==> config.mk <==
export PLATFORM = asap7
export DESIGN_NAME = cic_decim_sequencer
export DESIGN_NICKNAME = d
export VERILOG_FILES = /design/src/rtl/cic_seq_pkg.sv /design/src/rtl/cic_seq_phase_ctr.sv /design/src/rtl/cic_decim_sequencer.sv
export SDC_FILE = /design/constraint.sdc
export NUM_CORES = 1
export LEC_CHECK = 0
export BUFFER_PORTS_ARGS = -buffer_cell BUFx4_ASAP7_75t_R
export CELL_PAD_IN_SITES_DETAIL_PLACEMENT = 1
export CELL_PAD_IN_SITES_GLOBAL_PLACEMENT = 1
export CORE_ASPECT_RATIO = 1.25
export CORE_MARGIN = 1
export CORE_UTILIZATION = 41
export CORNER = TC
export CTS_BUF_LIST = BUFx4_ASAP7_75t_R BUFx8_ASAP7_75t_R
export DETAILED_ROUTE_END_ITERATION = 6
export GPL_TIMING_DRIVEN = 0
export HOLD_SLACK_MARGIN = 3.0
export PLACE_DENSITY = 0.71
export SYNTH_ARGS = -nofsm -noshare
export SYNTH_HDL_FRONTEND = slang
export SYNTH_HIERARCHICAL = 1
export SYNTH_MINIMUM_KEEP_SIZE = 0
export SYNTH_SLANG_ARGS = --single-unit
==> constraint.sdc <==
# times in ps, capacitances in fF
create_clock -name clk_i -period 538 [get_ports clk_i]
set_input_delay 0 -clock clk_i [delete_from_list [all_inputs] [get_ports clk_i]]
set_output_delay 0 -clock clk_i [all_outputs]
set_load 1 [all_outputs]
==> src/rtl/cic_seq_pkg.sv <==
// Shared types and limits for the CIC decimation sequencer.
// Imported by cic_seq_phase_ctr and cic_decim_sequencer.
package cic_seq_pkg;

    typedef enum logic [1:0] {
        IDLE  = 2'd0,
        RUN   = 2'd1,
        DRAIN = 2'd2
    } seq_state_e;

    localparam int PIPE_LAT_MIN  = 1;
    localparam int PIPE_LAT_MAX  = 8;
    localparam int OUT_DEPTH_MIN = 1;
    localparam int OUT_DEPTH_MAX = 15;

    // Bits needed for a counter that must reach depth inclusive.
    function automatic int cnt_width(input int depth);
        return $clog2(depth + 1);
    endfunction

endpackage

==> src/rtl/cic_seq_phase_ctr.sv <==
// Decimation phase counter: latches the run ratio and flags
// the sample that completes a decimation period.
module cic_seq_phase_ctr
    import cic_seq_pkg::*;
#(
    parameter int RATIO_WIDTH = 4
) (
    input  logic                   clk_i,
    input  logic                   rst_n_i,
    input  logic                   load_i,
    input  logic                   clear_i,
    input  logic                   accept_i,
    input  logic [RATIO_WIDTH-1:0] ratio_i,
    output logic [RATIO_WIDTH-1:0] phase_o,
    output logic                   last_o
);

    logic [RATIO_WIDTH-1:0] ratio_q;
    logic [RATIO_WIDTH-1:0] phase_q;

    // Stop discards a partial period even if a sample lands with it.
    always_ff @(posedge clk_i or negedge rst_n_i) begin
        if (!rst_n_i) begin
            ratio_q <= '0;
            phase_q <= '0;
        end else if (load_i) begin
            ratio_q <= ratio_i;
            phase_q <= '0;
        end else if (clear_i) begin
            phase_q <= '0;
        end else if (accept_i) begin
            phase_q <= last_o ? '0
                              : phase_q + RATIO_WIDTH'(1);
        end
    end

    assign last_o  = (phase_q == ratio_q - RATIO_WIDTH'(1));
    assign phase_o = phase_q;

endmodule

==> src/rtl/cic_decim_sequencer.sv <==
// Enable sequencer for the CIC decimation chain with credit-based
// output backpressure. Optional CIC_SEQ_STATS_EN adds stat_out_cnt_o.
module cic_decim_sequencer
    import cic_seq_pkg::*;
#(
    parameter int RATIO_WIDTH = 4,
    parameter int PIPE_LAT    = 2,
    parameter int OUT_DEPTH   = 2,
    parameter int CNT_WIDTH   = 4
) (
    input  logic                   clk_i,
    input  logic                   rst_n_i,
    input  logic                   start_i,
    input  logic                   stop_i,
    input  logic [RATIO_WIDTH-1:0] ratio_i,
    input  logic                   s_valid_i,
    output logic                   s_ready_o,
    output logic                   integ_ena_o,
    output logic                   decim_ena_o,
    output logic                   comb_ena_o,
    output logic [RATIO_WIDTH-1:0] phase_o,
    output logic                   m_valid_o,
    input  logic                   m_ready_i,
    output logic                   busy_o,
    output logic                   cfg_err_o
`ifdef CIC_SEQ_STATS_EN
    ,
    output logic [15:0]            stat_out_cnt_o
`endif
);

    localparam logic [CNT_WIDTH:0] DEPTH_C =
        (CNT_WIDTH + 1)'(OUT_DEPTH);

    seq_state_e           state_q;
    seq_state_e           state_d;
    logic                 last_w;
    logic                 accept_w;
    logic                 load_w;
    logic                 halt_w;
    logic                 arrive_w;
    logic                 take_w;
    logic                 comb_q;
    logic                 cfg_err_q;
    logic [CNT_WIDTH-1:0] inflight_q;
    logic [CNT_WIDTH-1:0] pending_q;
    logic [CNT_WIDTH:0]   credit_w;

    assign load_w   = (state_q == IDLE) & start_i
                    & (ratio_i != '0);
    assign halt_w   = (state_q == RUN) & stop_i;
    assign credit_w = {1'b0, inflight_q} + {1'b0, pending_q};

    // Only the period-closing sample needs an output credit.
    assign s_ready_o   = (state_q == RUN)
                       & ~(last_w & (credit_w >= DEPTH_C));
    assign accept_w    = s_valid_i & s_ready_o;
    assign integ_ena_o = accept_w;
    assign decim_ena_o = accept_w & last_w;
    assign comb_ena_o  = comb_q;
    assign m_valid_o   = (pending_q != '0);
    assign take_w      = m_valid_o & m_ready_i;
    assign busy_o      = (state_q != IDLE);
    assign cfg_err_o   = cfg_err_q;

    cic_seq_phase_ctr #(
        .RATIO_WIDTH (RATIO_WIDTH)
    ) u_phase (
        .clk_i    (clk_i),
        .rst_n_i  (rst_n_i),
        .load_i   (load_w),
        .clear_i  (halt_w),
        .accept_i (accept_w),
        .ratio_i  (ratio_i),
        .phase_o  (phase_o),
        .last_o   (last_w)
    );

    // State register
    always_ff @(posedge clk_i or negedge rst_n_i) begin
        if (!rst_n_i) state_q <= IDLE;
        else          state_q <= state_d;
    end

    // Run control: drain leaves only when nothing is outstanding
    always_comb begin
        state_d = state_q;
        unique case (state_q)
            IDLE:    if (load_w) state_d = RUN;
            RUN:     if (stop_i) state_d = DRAIN;
            DRAIN:   if (inflight_q == '0 && pending_q == '0)
                         state_d = IDLE;
            default: state_d = IDLE;
        endcase
    end

    // Config error flag and comb enable stage
    always_ff @(posedge clk_i or negedge rst_n_i) begin
        if (!rst_n_i) begin
            cfg_err_q <= 1'b0;
            comb_q    <= 1'b0;
        end else begin
            comb_q <= decim_ena_o;
            if (state_q == IDLE && start_i)
                cfg_err_q <= (ratio_i == '0);
        end
    end

    generate
        if (PIPE_LAT == 1) begin : g_lat1
            assign arrive_w = decim_ena_o;
        end else begin : g_latn
            logic [PIPE_LAT-2:0] dly_q;
            logic [PIPE_LAT-1:0] sh_w;
            assign sh_w     = {dly_q, decim_ena_o};
            assign arrive_w = sh_w[PIPE_LAT-1];
            // Age read pulses toward the datapath output
            always_ff @(posedge clk_i or negedge rst_n_i) begin
                if (!rst_n_i) dly_q <= '0;
                else          dly_q <= sh_w[PIPE_LAT-2:0];
            end
        end
    endgenerate

    // In-flight and pending result counters
    always_ff @(posedge clk_i or negedge rst_n_i) begin
        if (!rst_n_i) begin
            inflight_q <= '0;
            pending_q  <= '0;
        end else begin
            unique case ({decim_ena_o, arrive_w})
                2'b10:   inflight_q <= inflight_q + CNT_WIDTH'(1);
                2'b01:   inflight_q <= inflight_q - CNT_WIDTH'(1);
                default: ;
            endcase
            unique case ({arrive_w, take_w})
                2'b10:   pending_q <= pending_q + CNT_WIDTH'(1);
                2'b01:   pending_q <= pending_q - CNT_WIDTH'(1);
                default: ;
            endcase
        end
    end

`ifdef CIC_SEQ_STATS_EN
    logic [15:0] stat_q;

    // Saturating output handshake count, cleared per run
    always_ff @(posedge clk_i or negedge rst_n_i) begin
        if (!rst_n_i)
            stat_q <= '0;
        else if (load_w)
            stat_q <= '0;
        else if (take_w && stat_q != 16'hFFFF)
            stat_q <= stat_q + 16'd1;
    end

    assign stat_out_cnt_o = stat_q;
`endif

    a_credit: assert property (
        @(posedge clk_i) disable iff (!rst_n_i)
        credit_w <= DEPTH_C
    );

    a_params: assert property (
        @(posedge clk_i)
        CNT_WIDTH >= cnt_width(OUT_DEPTH)
        && PIPE_LAT >= PIPE_LAT_MIN
        && PIPE_LAT <= PIPE_LAT_MAX
        && OUT_DEPTH >= OUT_DEPTH_MIN
        && OUT_DEPTH <= OUT_DEPTH_MAX
    );

endmodule

**Word level (Yosys, flattened, before mapping)**

Cells that the tools add are included.
W data, S select, Z words.

- Flip-flop bits (word level): 20
- Input port bits: 10
- Output and inout port bits: 11
- Logic and storage cells: 57

- Add/sub/neg operators: 7
- $lt $le $gt $ge: 1
- Equal/unequal tests: 10
- Mux-type cells: 10
- Bitwise logic cells: 9
- Reductions and logical operators: 13

Operators with widths:

| operator | count |
|---|---|
| $mux W4 | 4 |
| $pmux W4 S2 | 2 |
| $add A4 B1 Y4 const B | 3 |
| $logic_not A4 Y1 | 3 |
| $sub A4 B1 Y4 const B | 3 |
| $and A1 B1 Y1 | 8 |
| $reduce_bool A4 Y1 | 2 |
| $eq A2 B1 Y1 const B | 3 |
| $eq A2 B2 Y1 const B | 3 |
| $mux W2 | 3 |
| $ne A2 B2 Y1 const B | 3 |
| $pmux W2 S3 | 1 |
| $reduce_bool A2 Y1 | 3 |
| $add A4 B4 Y5 | 1 |
| $ge A5 B2 Y1 const B | 1 |
| $eq A4 B4 Y1 | 1 |
| $reduce_and A3 Y1 | 1 |
| $reduce_bool A3 Y1 | 1 |
| $logic_and A1 B1 Y1 | 2 |
| $logic_not A2 Y1 | 1 |
| $not A1 Y1 | 1 |

**Depth between registers and ports, before layout**

Gate-level depths: netlist (run 1).

- Depth after elaboration: 9
- Gate-level depth with buffers: 12

**Modules after synthesis**

Netlist (run 1), hierarchy kept.

By module, submodules not included:

| module | instances | cells each | area an instance (um^2) |
|---|---|---|---|
| cic_decim_sequencer | 1 | 92 | 12.072 |
| cic_seq_phase_ctr | 1 | 55 | 8.194 |

**Worst setup path before layout (run 1)**

No wires, ideal clock.

- Kind: register -> register
- Start point: register u_phase.phase_q[2] (netlist: u_phase/phase_o[2])
- End point: register inflight_q[1]
- Setup time: 24.6 ps
- Data arrival time: 393.9 ps
- Required time: 513.4 ps
- Slack: 119.5 ps
- Cell stages (with the launch flop): 13
- Buffers on the path: 1
- Clock period less this slack: 418.5 ps
- Cell sequence: DFFASRHQNx1 -> XOR2x2 -> XNOR2x2 -> AND2x2 -> OA21x2 -> AND4x1 -> BUFx3 -> NAND2x1 -> AND2x2 -> FAx1 -> NAND2x1 -> AOI22x1 -> NOR3x1

- Word-level cells in the longest chain between the ends: 8

RTL lines:

| item | RTL line | RTL |
|---|---|---|
| start: declaration | cic_seq_phase_ctr.sv:19 | `logic [RATIO_WIDTH-1:0] phase_q;` |
| start signal: assignment | cic_seq_phase_ctr.sv:32 | `phase_q <= last_o ? '0` |
| $eq A4 B4 Y1 * | cic_seq_phase_ctr.sv:37 | `assign last_o = (phase_q == ratio_q - RATIO_WIDTH'(1));` |
| net last_w | cic_decim_sequencer.sv:37 | `logic last_w;` |
| $and A1 B1 Y1 | cic_decim_sequencer.sv:56 | `& ~(last_w & (credit_w >= DEPTH_C));` |
| $not A1 Y1 | cic_decim_sequencer.sv:56 |  |
| $and A1 B1 Y1 | cic_decim_sequencer.sv:56 |  |
| $and A1 B1 Y1 | cic_decim_sequencer.sv:57 | `assign accept_w = s_valid_i & s_ready_o;` |
| $and A1 B1 Y1 * | cic_decim_sequencer.sv:59 | `assign decim_ena_o = accept_w & last_w;` |
| $eq A2 B1 Y1 / $eq A2 B2 Y1 (equally long branches) | cic_decim_sequencer.sv:131 | `unique case ({decim_ena_o, arrive_w})` |
| $pmux W4 S2 / $reduce_bool A2 Y1 (equally long branches) | n/a |  |
| end signal: assignment | cic_decim_sequencer.sv:132 | `2'b10: inflight_q <= inflight_q + CNT_WIDTH'(1);` |
| end signal: assignment | cic_decim_sequencer.sv:133 | `2'b01: inflight_q <= inflight_q - CNT_WIDTH'(1);` |
| end: declaration | cic_decim_sequencer.sv:45 | `logic [CNT_WIDTH-1:0] inflight_q;` |

The timed path passes the listed nets; every way through them passes the cells marked *.
A chain may end at the register's enable or synchronous reset.

**Final worst setup path (run 1)**

Same ends and word-level chain as after synthesis.

==> results of run 1 <==
## where the power goes
part	internal (mW)	switching (mW)
clock	0.0109	0.0149
sequential	0.0611	0.0199
combinational	0.0789	0.0643
total	0.151	0.0991
## worst paths after layout
kind | slack (ps) | cells after the start | to
worst max register to register | 87 | 12 | inflight_q[1]
min in group asynchronous | 8 | 4 | arrive_w
worst min-delay path | 3 | 3 | inflight_q[2]
max in group asynchronous | 506 | 4 | inflight_q[3]
worst min register to register | 59 | 1 | cfg_err_o
worst max-delay path | 87 | 12 | inflight_q[1]
## layer usage
layer  GRT usage [%]  vias up  part of all wire, %
M1                 -      586                    -
M2              11.3      856                   32
M3              15.5       56                   58
M4              1.44       18                  4.2
M5              2.81        0                  5.2
M6                 0        0                    0
M7                 0        -                    0
## area by class of cell
type / count / area [um^2]
Clock buffer: 3 / 0.306
Tap cell: 56 / 1.63
Sequential cell: 20 / 7.58
Buffer: 7 / 0.787
Multi-Input combinational cell: 97 / 10.9
Clock inverter: 1 / 0.0729
Fill cell: 353 / 20.8
Timing Repair Buffer: 34 / 3.06
Inverter: 21 / 0.948
Tie cell: 20 / 0.875
## logic make-up after synthesis
group,after synthesis
AO/OA/AOI/OAI,30
XOR/XNOR,10
adder cells (fa/ha/maj),2
buffers and inverters,28
flip-flops,20
other,2
AND/OR/NAND/NOR,55
## flip-flops by register name, summed over array words and instances, names as in the netlist
name / flops
arrive_w: 1
cfg_err_o: 1
inflight_q: 4
pending_q: 4
state_q: 2
u_phase/phase_o: 4
u_phase/ratio_q: 4
## tightest hold or removal path: cells and delay by family
family,cells,cell delay (ps)
compound gates,1,27
buf+inv,1,23
simple gates,1,23
## per-stage QoR
step / utilization [%] / total power, mW / cell area, um^2 / hold WS, ps
floorplan: - / 0.196 / 21.1 / -21.2
global placement: 52.7 / 0.221 / 24.7 / 10.8
detailed placement: 52.7 / 0.224 / 24.7 / 9.88
CTS: 55.7 / 0.251 / 26.1 / 3.12
global route: 55.7 / 0.260 / 26.1 / 3.54
finish: 55.7 / 0.250 / 26.1 / 3.10
## timing repair
item,4_1_cts,5_1_grt
hold buffers,14,0
resized for setup,0,0
endpoints found under the hold margin,27,0
## layout by cell type, fill, tap and decap left out, types with 5 or more instances in the layout
| cell | instances |
|---|---|
| AND2x2 | 7 |
| AND3x1 | 10 |
| AND4x1 | 5 |
| AO21x1 | 10 |
| BUFx2 | 14 |
| BUFx4 | 23 |
| DFFASRHQNx1 | 20 |
| INVx1 | 19 |
| NAND2x1 | 10 |
| NOR2x1 | 5 |
| OA21x2 | 6 |
| OR3x1 | 5 |
| TIEHIx1 | 20 |
| XNOR2x2 | 5 |
==> run_results.csv, run 1 <==
group,metric,value,unit
yosys,synth_top_area_cell,"DFFASRHQNx1",
placed_design,gp_congestion,0.491,
min_path,min_path_type,"in2reg",
floorplanning,die-area,81.7,um^2
yosys,synth_cell_types,34,
critical_path,path_cells,"XOR2x2, XNOR2x2, AND2x2, OA21x2, AND4x1, BUFx3, NAND2x1, AND2x2, FAx1, NAND2x1, AOI22x1, NOR3x1",
timing,rsz0062_at_grt,"false",
power_and_ir_drop,p_leak,20.0,nW
cts,cts.sinks,20,
layout,num-nets-final,216,
timing,hold_viol,0,
drt,wirelength,402,um
critical_path,crit_fanout,9,
timing,slew_violations,0,
placed_design,portBuffers,20,
critical_path,critPathBufInv,1,
drt,drtIter0Drc,7,
critical_path,cp_slowest_cell,"DFFASRHQNx1",
critical_path,start_kind,"flop",
power_and_ir_drop,ir_worst_vdd,1670,uV
placed_design,dpl.hpwl,311,um
drt,ant_nets,0,
critical_path,cp-end-kind,"flop",
yosys,yosysSeqAreaShare,37.4,%
critical_path,crit_family,"simple AND/OR/NAND/NOR gates",
yosys,synth_top_area_share,37.4,%
critical_path,path_class,"reg2reg",
timing,max_freq,2.21,GHz
critical_path,slowest_delay,85,ps
critical_path,required,576,ps
yosys,synthesis.area,20.3,um^2
placed_design,dp_worst_setup_slack,86.6,ps
timing,final.min_clock_period,451,ps
yosys,synth-adder-area-share,2.01,%
drt,wl_m3,235,um
timing,fin_setup_tns,0,ps
critical_path,timing.rr.start,"u_phase/phase_o[2]",
yosys,synthTopCellsByArea,"DFFASRHQNx1 37%, AND3x1 4.3%, AO21x1 4.3%, NAND2x1 4.3%, INVx1 4.1%",
drt,m2Wirelength,128,um
cts,clk_latency,53,ps
yosys,synthSimpleGateAreaFrac,26.4,%
timing,relSlewSlack,72.1,%
timing,timing.final.ws_setup,86.5,ps
cts,cts_tree,"done",
yosys,synth_area_per_cell,0.138,um^2
min_path,holdCritStartpoint,"s_valid_i",
yosys,ys_top_cells_by_count,"20 x DFFASRHQNx1, 19 x INVx1, 10 x AND3x1, 10 x AO21x1, 10 x NAND2x1",
floorplanning,io_pins,21,
layout,drive_gt1_share,38.9,%
grt,grt_pass1_vias,1584,
placed_design,post-place-cells,241,
floorplanning,initial_utilization,43.2,%
floorplanning,die_x,8.29,um
job,max-cap-violations,0,
cts,htreeDepth,1,
floorplanning,rows,28,
yosys,synth-async-reset-ratio,100,%
yosys,synth_comb_area_leader,"simple AND/OR/NAND/NOR gates",
critical_path,crit_start,"u_phase/phase_o[2]",
cts,clk_path_buf_depth,2,
critical_path,arrival,489,ps
grt,gr-total-overflow,0,
timing,timing.final.crit_share,83.9,%
drt,drc,0,
layout,syn_to_final_growth,28.9,%
floorplanning,core_region_area,46.9,um^2
yosys,synth_most_common_cell,"DFFASRHQNx1",
yosys,synth.ff_latch_count,20,
yosys,synthFlopType,"DFFASRHQNx1",
timing,worst_pin_slew,89.2,ps
floorplanning,die_h,9.86,um
grt,grt_max_degree,21,
cts,cts_setup_buffers,0,
power_and_ir_drop,pwr_density_cell,9570,mW/mm^2
drt,vias,1516,
drt,viasPerCell,5.85,
timing,skew,2.99,ps
yosys,synth-xor-area-share,8.06,%
yosys,synth_warnings,33,
cts,cts_inserted_buffers,3,
drt,detail_route.first_pass.iterations,2,
cts,root_buffer,"BUFx4",
layout,n_antenna_cell,0,
cts,clkSlewWorstSetupHoldPaths,23,ps
timing,setup_viol,0,
drt,avgRoutedWirePerCell,1.55,um
grt,grt_pass1_wl,686,um
outcome,run_status,"finished, final reports clean",
yosys,synth_compound_area_share,17.1,%
layout,final_cells,259,
grt,track_usage,6.47,%
drt,wl_m4,17,um
yosys,netlist_instances,147,
Note: power is estimated with default switching activity, not from simulation.
==> inputs of run 2 (changes only) <==
--- a/config.mk
+++ b/config.mk
@@ -16,7 +16,7 @@
 export DETAILED_ROUTE_END_ITERATION = 6
 export GPL_TIMING_DRIVEN = 0
 export HOLD_SLACK_MARGIN = 3.0
-export PLACE_DENSITY = 0.71
+export PLACE_DENSITY = 0.73
 export SYNTH_ARGS = -nofsm -noshare
 export SYNTH_HDL_FRONTEND = slang
 export SYNTH_HIERARCHICAL = 1
==> constraint.sdc (replaced) <==
# times in ps, capacitances in fF
create_clock -name clk_i -period 360 [get_ports clk_i]
set_input_delay 0 -clock clk_i [delete_from_list [all_inputs] [get_ports clk_i]]
set_output_delay 0 -clock clk_i [all_outputs]
set_load 1 [all_outputs]
==> run 2 against run 1 <==
Compared with the run above:
- the run now ends with negative setup slack unresolved
- worst hold slack improved by 4.3 ps
- final cell count increased by 5.4%
- register-to-register slack got worse by 120 ps
- core utilization increased by 3.5 points
- highest routed layer unchanged
==> run_results.csv, run 2 (synthesis results as in run 1) <==
group,metric,value,unit
outcome,run_status,"complete, but fails checks",
outcome,violations,"negative setup slack",
cts,clkSlewWorstSetupHoldPaths,22,ps
layout,drive_gt1_share,45.6,%
cts,root_buffer,"BUFx4",
timing,setup_viol,5,
power_and_ir_drop,pwr_density_cell,14700,mW/mm^2
layout,layout_commonest_cell,"BUFx4",
critical_path,start_kind,"flop",
placed_design,gp_congestion,0.492,
floorplanning,io_pins,21,
drt,m2Wirelength,153,um
drt,viasPerCell,5.82,
critical_path,r2r_cells,11,
critical_path,crit_fanout,3,
layout,final_cell_area,27.8,um^2
floorplanning,core_region_area,46.9,um^2
drt,drc,0,
timing,max_freq,2.54,GHz
critical_path,path_class,"reg2reg",
min_path,holdCritStartpoint,"s_valid_i",
floorplanning,rows,28,
floorplanning,die_x,8.29,um
timing,timing.final.crit_share,109,%
timing,final.min_clock_period,394,ps
placed_design,portBuffers,20,
drt,wirelength,455,um
grt,track_usage,7.40,%
floorplanning,initial_utilization,43.2,%
grt,grt_pass1_wl,764,um
placed_design,place_area,25.0,um^2
min_path,hold_depth,3,
drt,ant_nets,0,
cts,htreeDepth,1,
cts,cts.sinks,20,
critical_path,required,395,ps
power_and_ir_drop,ir_worst_vdd,2560,uV
drt,drtIter0Drc,18,
critical_path,arrival,430,ps
layout,layout_common_cells,"22 x BUFx4, 20 x DFFASRHQNx1, 20 x TIEHIx1",
grt,gr-total-overflow,0,
floorplanning,die-area,81.7,um^2
drt,vias,1590,
timing,slew_violations,0,
job,max-cap-violations,0,
critical_path,cp-end-kind,"flop",
cts,clk_latency,52,ps
timing,hold_viol,0,
cts,clk_path_buf_depth,2,
grt,grt_pass1_vias,1679,
critical_path,timing.rr.start,"u_phase/ratio_q[2]",
timing,relSlewSlack,71.8,%
drt,wl_m4,11,um
power_and_ir_drop,fin_total_pwr,409,uW
critical_path,r2r_slack,-34,ps
layout,n_antenna_cell,0,
layout,num-nets-final,231,
timing,timing.final.ws_setup,-34.1,ps
drt,avgRoutedWirePerCell,1.67,um
min_path,min_to,"inflight_q[2]",
timing,rsz0062_at_grt,"true",
cts,cts_tree,"done",
min_path,min_path_type,"in2reg",
power_and_ir_drop,p_leak,23.2,nW
placed_design,dp_worst_setup_slack,-80.4,ps
timing,skew,2.68,ps
timing,worst_pin_slew,90.4,ps
drt,detail_route.first_pass.iterations,3,
drt,wl_m3,269,um
layout,syn_to_final_growth,37.0,%
floorplanning,die_h,9.86,um
layout,postLayoutCoreUtil,59.1,%
critical_path,rr_endpoint,"inflight_q[1]",
grt,grt_max_degree,21,
cts,cts_inserted_buffers,3,
placed_design,dpl.hpwl,330,um
-- run 2: changes by cell type in the layout (fill, tap and decap cells not counted), sizes merged --
cell  delta
BUF     +15
INV      -1
-- run 2: routing by layer --
| layer | share of wire (%) | up-vias | global-route usage, % |
|---|---|---|---|
| M4 | 2.4 | 16 | 0.772 |
| M3 | 59 | 60 | 17.7 |
| M6 | 0 | 0 | 0 |
| M2 | 34 | 901 | 13.6 |
| M7 | 0 | - | 0 |
| M1 | - | 613 | - |
| M5 | 4.4 | 0 | 3.28 |
-- run 2: worst max path at each step --
| stage | slack [ps] | to | from |
|---|---|---|---|
| CTS | -47 | inflight_q[1] | u_phase/ratio_q[2] |
| floorplan | -48 | inflight_q[1] | u_phase/phase_o[2] |
| detailed placement | -80 | inflight_q[1] | u_phase/phase_o[2] |
| finish | -34 | inflight_q[1] | u_phase/ratio_q[2] |
| global placement | -71 | inflight_q[1] | u_phase/phase_o[2] |
| global route | -52 | inflight_q[1] | u_phase/ratio_q[2] |
-- run 2: stage by stage --
| stage | std cells | TNS (ps) | hold WS [ps] |
|---|---|---|---|
| after floorplan | 165 | -98.9 | -21.2 |
| after global placement | 241 | -185 | 10.8 |
| final | 273 | -69.4 | 7.44 |
| after global routing | 273 | -132 | 8.10 |
| after CTS | 271 | -95.6 | 7.50 |
| after detailed placement | 241 | -214 | 11.1 |
-- run 2: critical path: stages, from the launching register on --
cell,delay [ps]
DFFASRHQNx1,72
XOR2x2,42
XNOR2x2,23
AND2x4,19
OA21x2,23
AND4x2,42
NAND2x2,12
AND2x4,20
FAx1,65
NAND2x1,29
AOI22x1,17
NOR3x1,13
-- run 2: layout make-up --
type                       count  area (um^2)
sequential                    20         7.58
inverter                      21         1.01
tie                           20        0.875
multi-input combinational     97         11.1
timing repair buffer          50         4.53
fill                         375         19.2
buffer                         6        0.700
tap                           56         1.63
clock buffer                   3        0.306
-- run 2: what timing repair did --
| action | in CTS | in global routing |
|---|---|---|
| resized for setup | 1 | 6 |
| setup endpoints to repair | 6 | 7 |
| cloned | 0 | 0 |
| pin swaps | 13 | 9 |
| setup buffers | 13 | 4 |
| endpoints found under the hold margin | 27 | 0 |
| hold buffers | 14 | 0 |
-- run 2: report_power, final --
| part | internal [mW] | switching [mW] |
|---|---|---|
| clock network | 0.0152 | 0.0199 |
| registers | 0.0914 | 0.0280 |
| logic | 0.144 | 0.110 |
==> inputs of run 3 (changes only) <==
--- a/config.mk
+++ b/config.mk
@@ -5,6 +5,7 @@
 export SDC_FILE = /design/constraint.sdc
 export NUM_CORES = 1
 export LEC_CHECK = 0
+export ABC_AREA = 1
 export BUFFER_PORTS_ARGS = -buffer_cell BUFx4_ASAP7_75t_R
 export CELL_PAD_IN_SITES_DETAIL_PLACEMENT = 1
 export CELL_PAD_IN_SITES_GLOBAL_PLACEMENT = 1
==> run 3 against run 2 <==
Compared with the run above:
- the flow still finishes with violations (negative setup slack)
- count of clock-buffer cells in the layout stayed put
- sequential share of layout area is 0.16 points lower
- synthesized cell count is 2.7% higher
- power is 2.1% higher
- first-iteration DRC count is 5.6% higher
- critical path type unchanged
- worst setup slack better by 23 ps
- routed wire length is 11% lower
- register-to-register slack better by 23 ps
==> run_results.csv, run 3 <==
group,metric,value,unit
floorplanning,die_x,8.32,um
layout,layout_commonest_cell,"BUFx4",
critical_path,crit_fanout,6,
layout,fillers,363,
yosys,synth_area_per_cell,0.136,um^2
yosys,synthFlopType,"DFFASRHQNx1",
yosys,yosysSeqAreaShare,37.0,%
timing,max_freq,2.69,GHz
yosys,netlist_instances,151,
placed_design,dpl.hpwl,302,um
critical_path,required,395,ps
placed_design,place_area,25.0,um^2
floorplanning,rows,28,
timing,timing.final.crit_share,103,%
yosys,synth_warnings,33,
floorplanning,core_region_area,47.4,um^2
drt,vias,1443,
critical_path,path_cells,"BUFx6f, XOR2x1, NAND2x1, NAND2x1, NAND2x2, NOR2x2, INVx2, AOI21x1, NOR3x2, AOI21x1, FAx1, INVx1, NAND3x1, NAND3x1, NAND2x1",
power_and_ir_drop,fin_total_pwr,417,uW
drt,avgRoutedWirePerCell,1.45,um
yosys,ys_top_cells_by_count,"21 x INVx1, 21 x NAND2x1, 20 x DFFASRHQNx1, 15 x NOR2x1",
drt,ant_nets,0,
grt,grt_pass1_vias,1584,
yosys,synth_top_area_cell,"DFFASRHQNx1",
power_and_ir_drop,ir_worst_vdd,2450,uV
layout,multiInputGateArea,11.2,um^2
drt,drc,0,
floorplanning,initial_utilization,43.3,%
layout,final_cell_area,27.9,um^2
placed_design,portBuffers,20,
cts,htreeDepth,1,
timing,final.min_clock_period,371,ps
critical_path,timing.rr.start,"u_phase/ratio_q[1]",
floorplanning,die_h,9.90,um
grt,track_usage,6.62,%
job,max-cap-violations,0,
timing,skew,2.89,ps
floorplanning,die-area,82.4,um^2
cts,root_buffer,"BUFx4",
placed_design,gp_congestion,0.497,
yosys,synth-async-reset-ratio,100,%
yosys,synth_top_area_share,37.0,%
critical_path,slowest_delay,63,ps
critical_path,r2r_cells,15,
layout,num-nets-final,237,
critical_path,path_class,"reg2reg",
yosys,synthesis.area,20.5,um^2
drt,wirelength,406,um
min_path,min_to,"u_phase/ratio_q[1]",
grt,gr-total-overflow,0,
timing,timing.final.ws_setup,-11.4,ps
outcome,run_status,"complete, but fails checks",
timing,rsz0062_at_grt,"true",
layout,seq_area,7.58,um^2
timing,relSlewSlack,71.0,%
drt,drtIter0Drc,19,
critical_path,crit_top_cell,"NAND2x1",
timing,fin_setup_tns,-48.2,ps
cts,clkSlewWorstSetupHoldPaths,24,ps
timing,worst_pin_slew,92.8,ps
layout,layout_common_cells,"23 x BUFx4, 21 x NAND2x1, 20 x DFFASRHQNx1, 20 x TIEHIx1, 19 x BUFx2",
yosys,synth.ff_latch_count,20,
critical_path,cp-end-kind,"flop",
floorplanning,io_pins,21,
cts,cts.sinks,20,
cts,cts_inserted_buffers,3,
timing,setup_viol,8,
grt,grt_pass1_wl,687,um
layout,syn_to_final_growth,36.3,%
min_path,min_path_type,"in2reg",
critical_path,r2r_slack,-11,ps
power_and_ir_drop,pwr_density_cell,14900,mW/mm^2
critical_path,cp_slowest_cell,"DFFASRHQNx1",
cts,clk_path_buf_depth,2,
min_path,holdCritStartpoint,"ratio_i[1]",
drt,viasPerCell,5.15,
yosys,synthTopCellsByArea,"DFFASRHQNx1 37%, NAND2x1 9.0%, NOR2x1 6.4%, OAI21x1 5.1%, XOR2x2 4.7%",
layout,n_antenna_cell,0,
critical_path,arrival,406,ps
grt,grt_max_degree,21,
yosys,synth_cell_types,30,
timing,slew_violations,0,
power_and_ir_drop,p_leak,22.0,nW
drt,detail_route.first_pass.iterations,2,
cts,clk_latency,53,ps
critical_path,rr_endpoint,"inflight_q[2]",
critical_path,crit_family,"simple AND/OR/NAND/NOR gates",
outcome,violations,"negative setup slack",
layout,drive_gt1_share,39.3,%
critical_path,crit_start,"u_phase/ratio_q[1]",
critical_path,start_kind,"flop",
min_path,hold_depth,4,
timing,hold_viol,0,
cts,cts_tree,"done",
critical_path,critPathBufInv,3,
placed_design,dp_worst_setup_slack,-86.6,ps
## run 3: cell count changes in the layout (fill, tap and decap cells not counted), sizes merged, moves of 6 or more
cell and delta:
AND3 -7, AND4 -6, NAND2 +14, NOR2 +12
OAI21 +6, XNOR2 -6
## run 3: tightest hold or removal path, delay by kind of cell
family                 cells  cell delay, ps
AOI/OAI and AO/OA          1              19
buffers and inverters      3              57
## run 3: area by class of cell
| cell class | count | area share, % |
|---|---|---|
| plain buffers | 5 | 1.72 |
| clock buffers | 3 | 1.10 |
| clock inverters | 1 | 0.261 |
| inverters | 24 | 4.39 |
| multi-input cells | 100 | 40.0 |
| flip-flops and latches | 20 | 27.2 |
| well taps | 56 | 5.85 |
| tie cells | 20 | 3.13 |
| repair buffers | 51 | 16.4 |
## run 3: kinds of logic after synthesis
| group | count (synthesis) | synth area share, % |
|---|---|---|
| DFF | 20 | 37.0 |
| other | 2 | 0.427 |
| and+or+nand+nor | 63 | 31.6 |
| xor gates and xnor gates | 9 | 7.26 |
| adders and majority gates | 2 | 1.99 |
| buffers and inverters | 29 | 8.04 |
| AOI/OAI and AO/OA | 26 | 13.7 |
## run 3: metal layers
| metal | vias up | wire length (um) | GRT usage (%) |
|---|---|---|---|
| M4 | 15 | 16 | 1.58 |
| M1 | 582 | - | - |
| M2 | 810 | 131 | 11.4 |
| M5 | 0 | 16 | 2.50 |
| M6 | 0 | 0 | 0 |
| M3 | 36 | 242 | 16.2 |
| M7 | - | 0 | 0 |
## run 3: worst max path at each step
stage | to | cells after the start
floorplan | inflight_q[2] | 14
global route | inflight_q[2] | 15
CTS | inflight_q[2] | 15
detailed placement | inflight_q[2] | 14
finish | inflight_q[2] | 15
global placement | inflight_q[2] | 14
## run 3: timing repair
item	4_1_cts	5_1_grt
endpoints found under the setup margin	8	7
pin swaps	4	6
setup buffers	9	6
endpoints found under the hold margin	28	0
hold buffers	16	0
gates resized for setup	0	5
## run 3: where the power goes
group	total [mW]	switching [mW]	internal (mW)
clock	0.0378	0.0215	0.0163
sequential	0.126	0.0305	0.0958
combinational	0.253	0.126	0.127
total	0.417	0.178	0.239
## run 3: per-stage QoR
stage | cells | util, % | hold WS (ps)
after floorplan | 169 | - | -21.2
after global placement | 245 | 52.7 | 10.8
after detailed placement | 245 | 52.7 | 10.8
after CTS | 274 | 57.6 | 5.54
after global routing | 280 | 59.0 | 6.92
final | 280 | 59.0 | 6.59
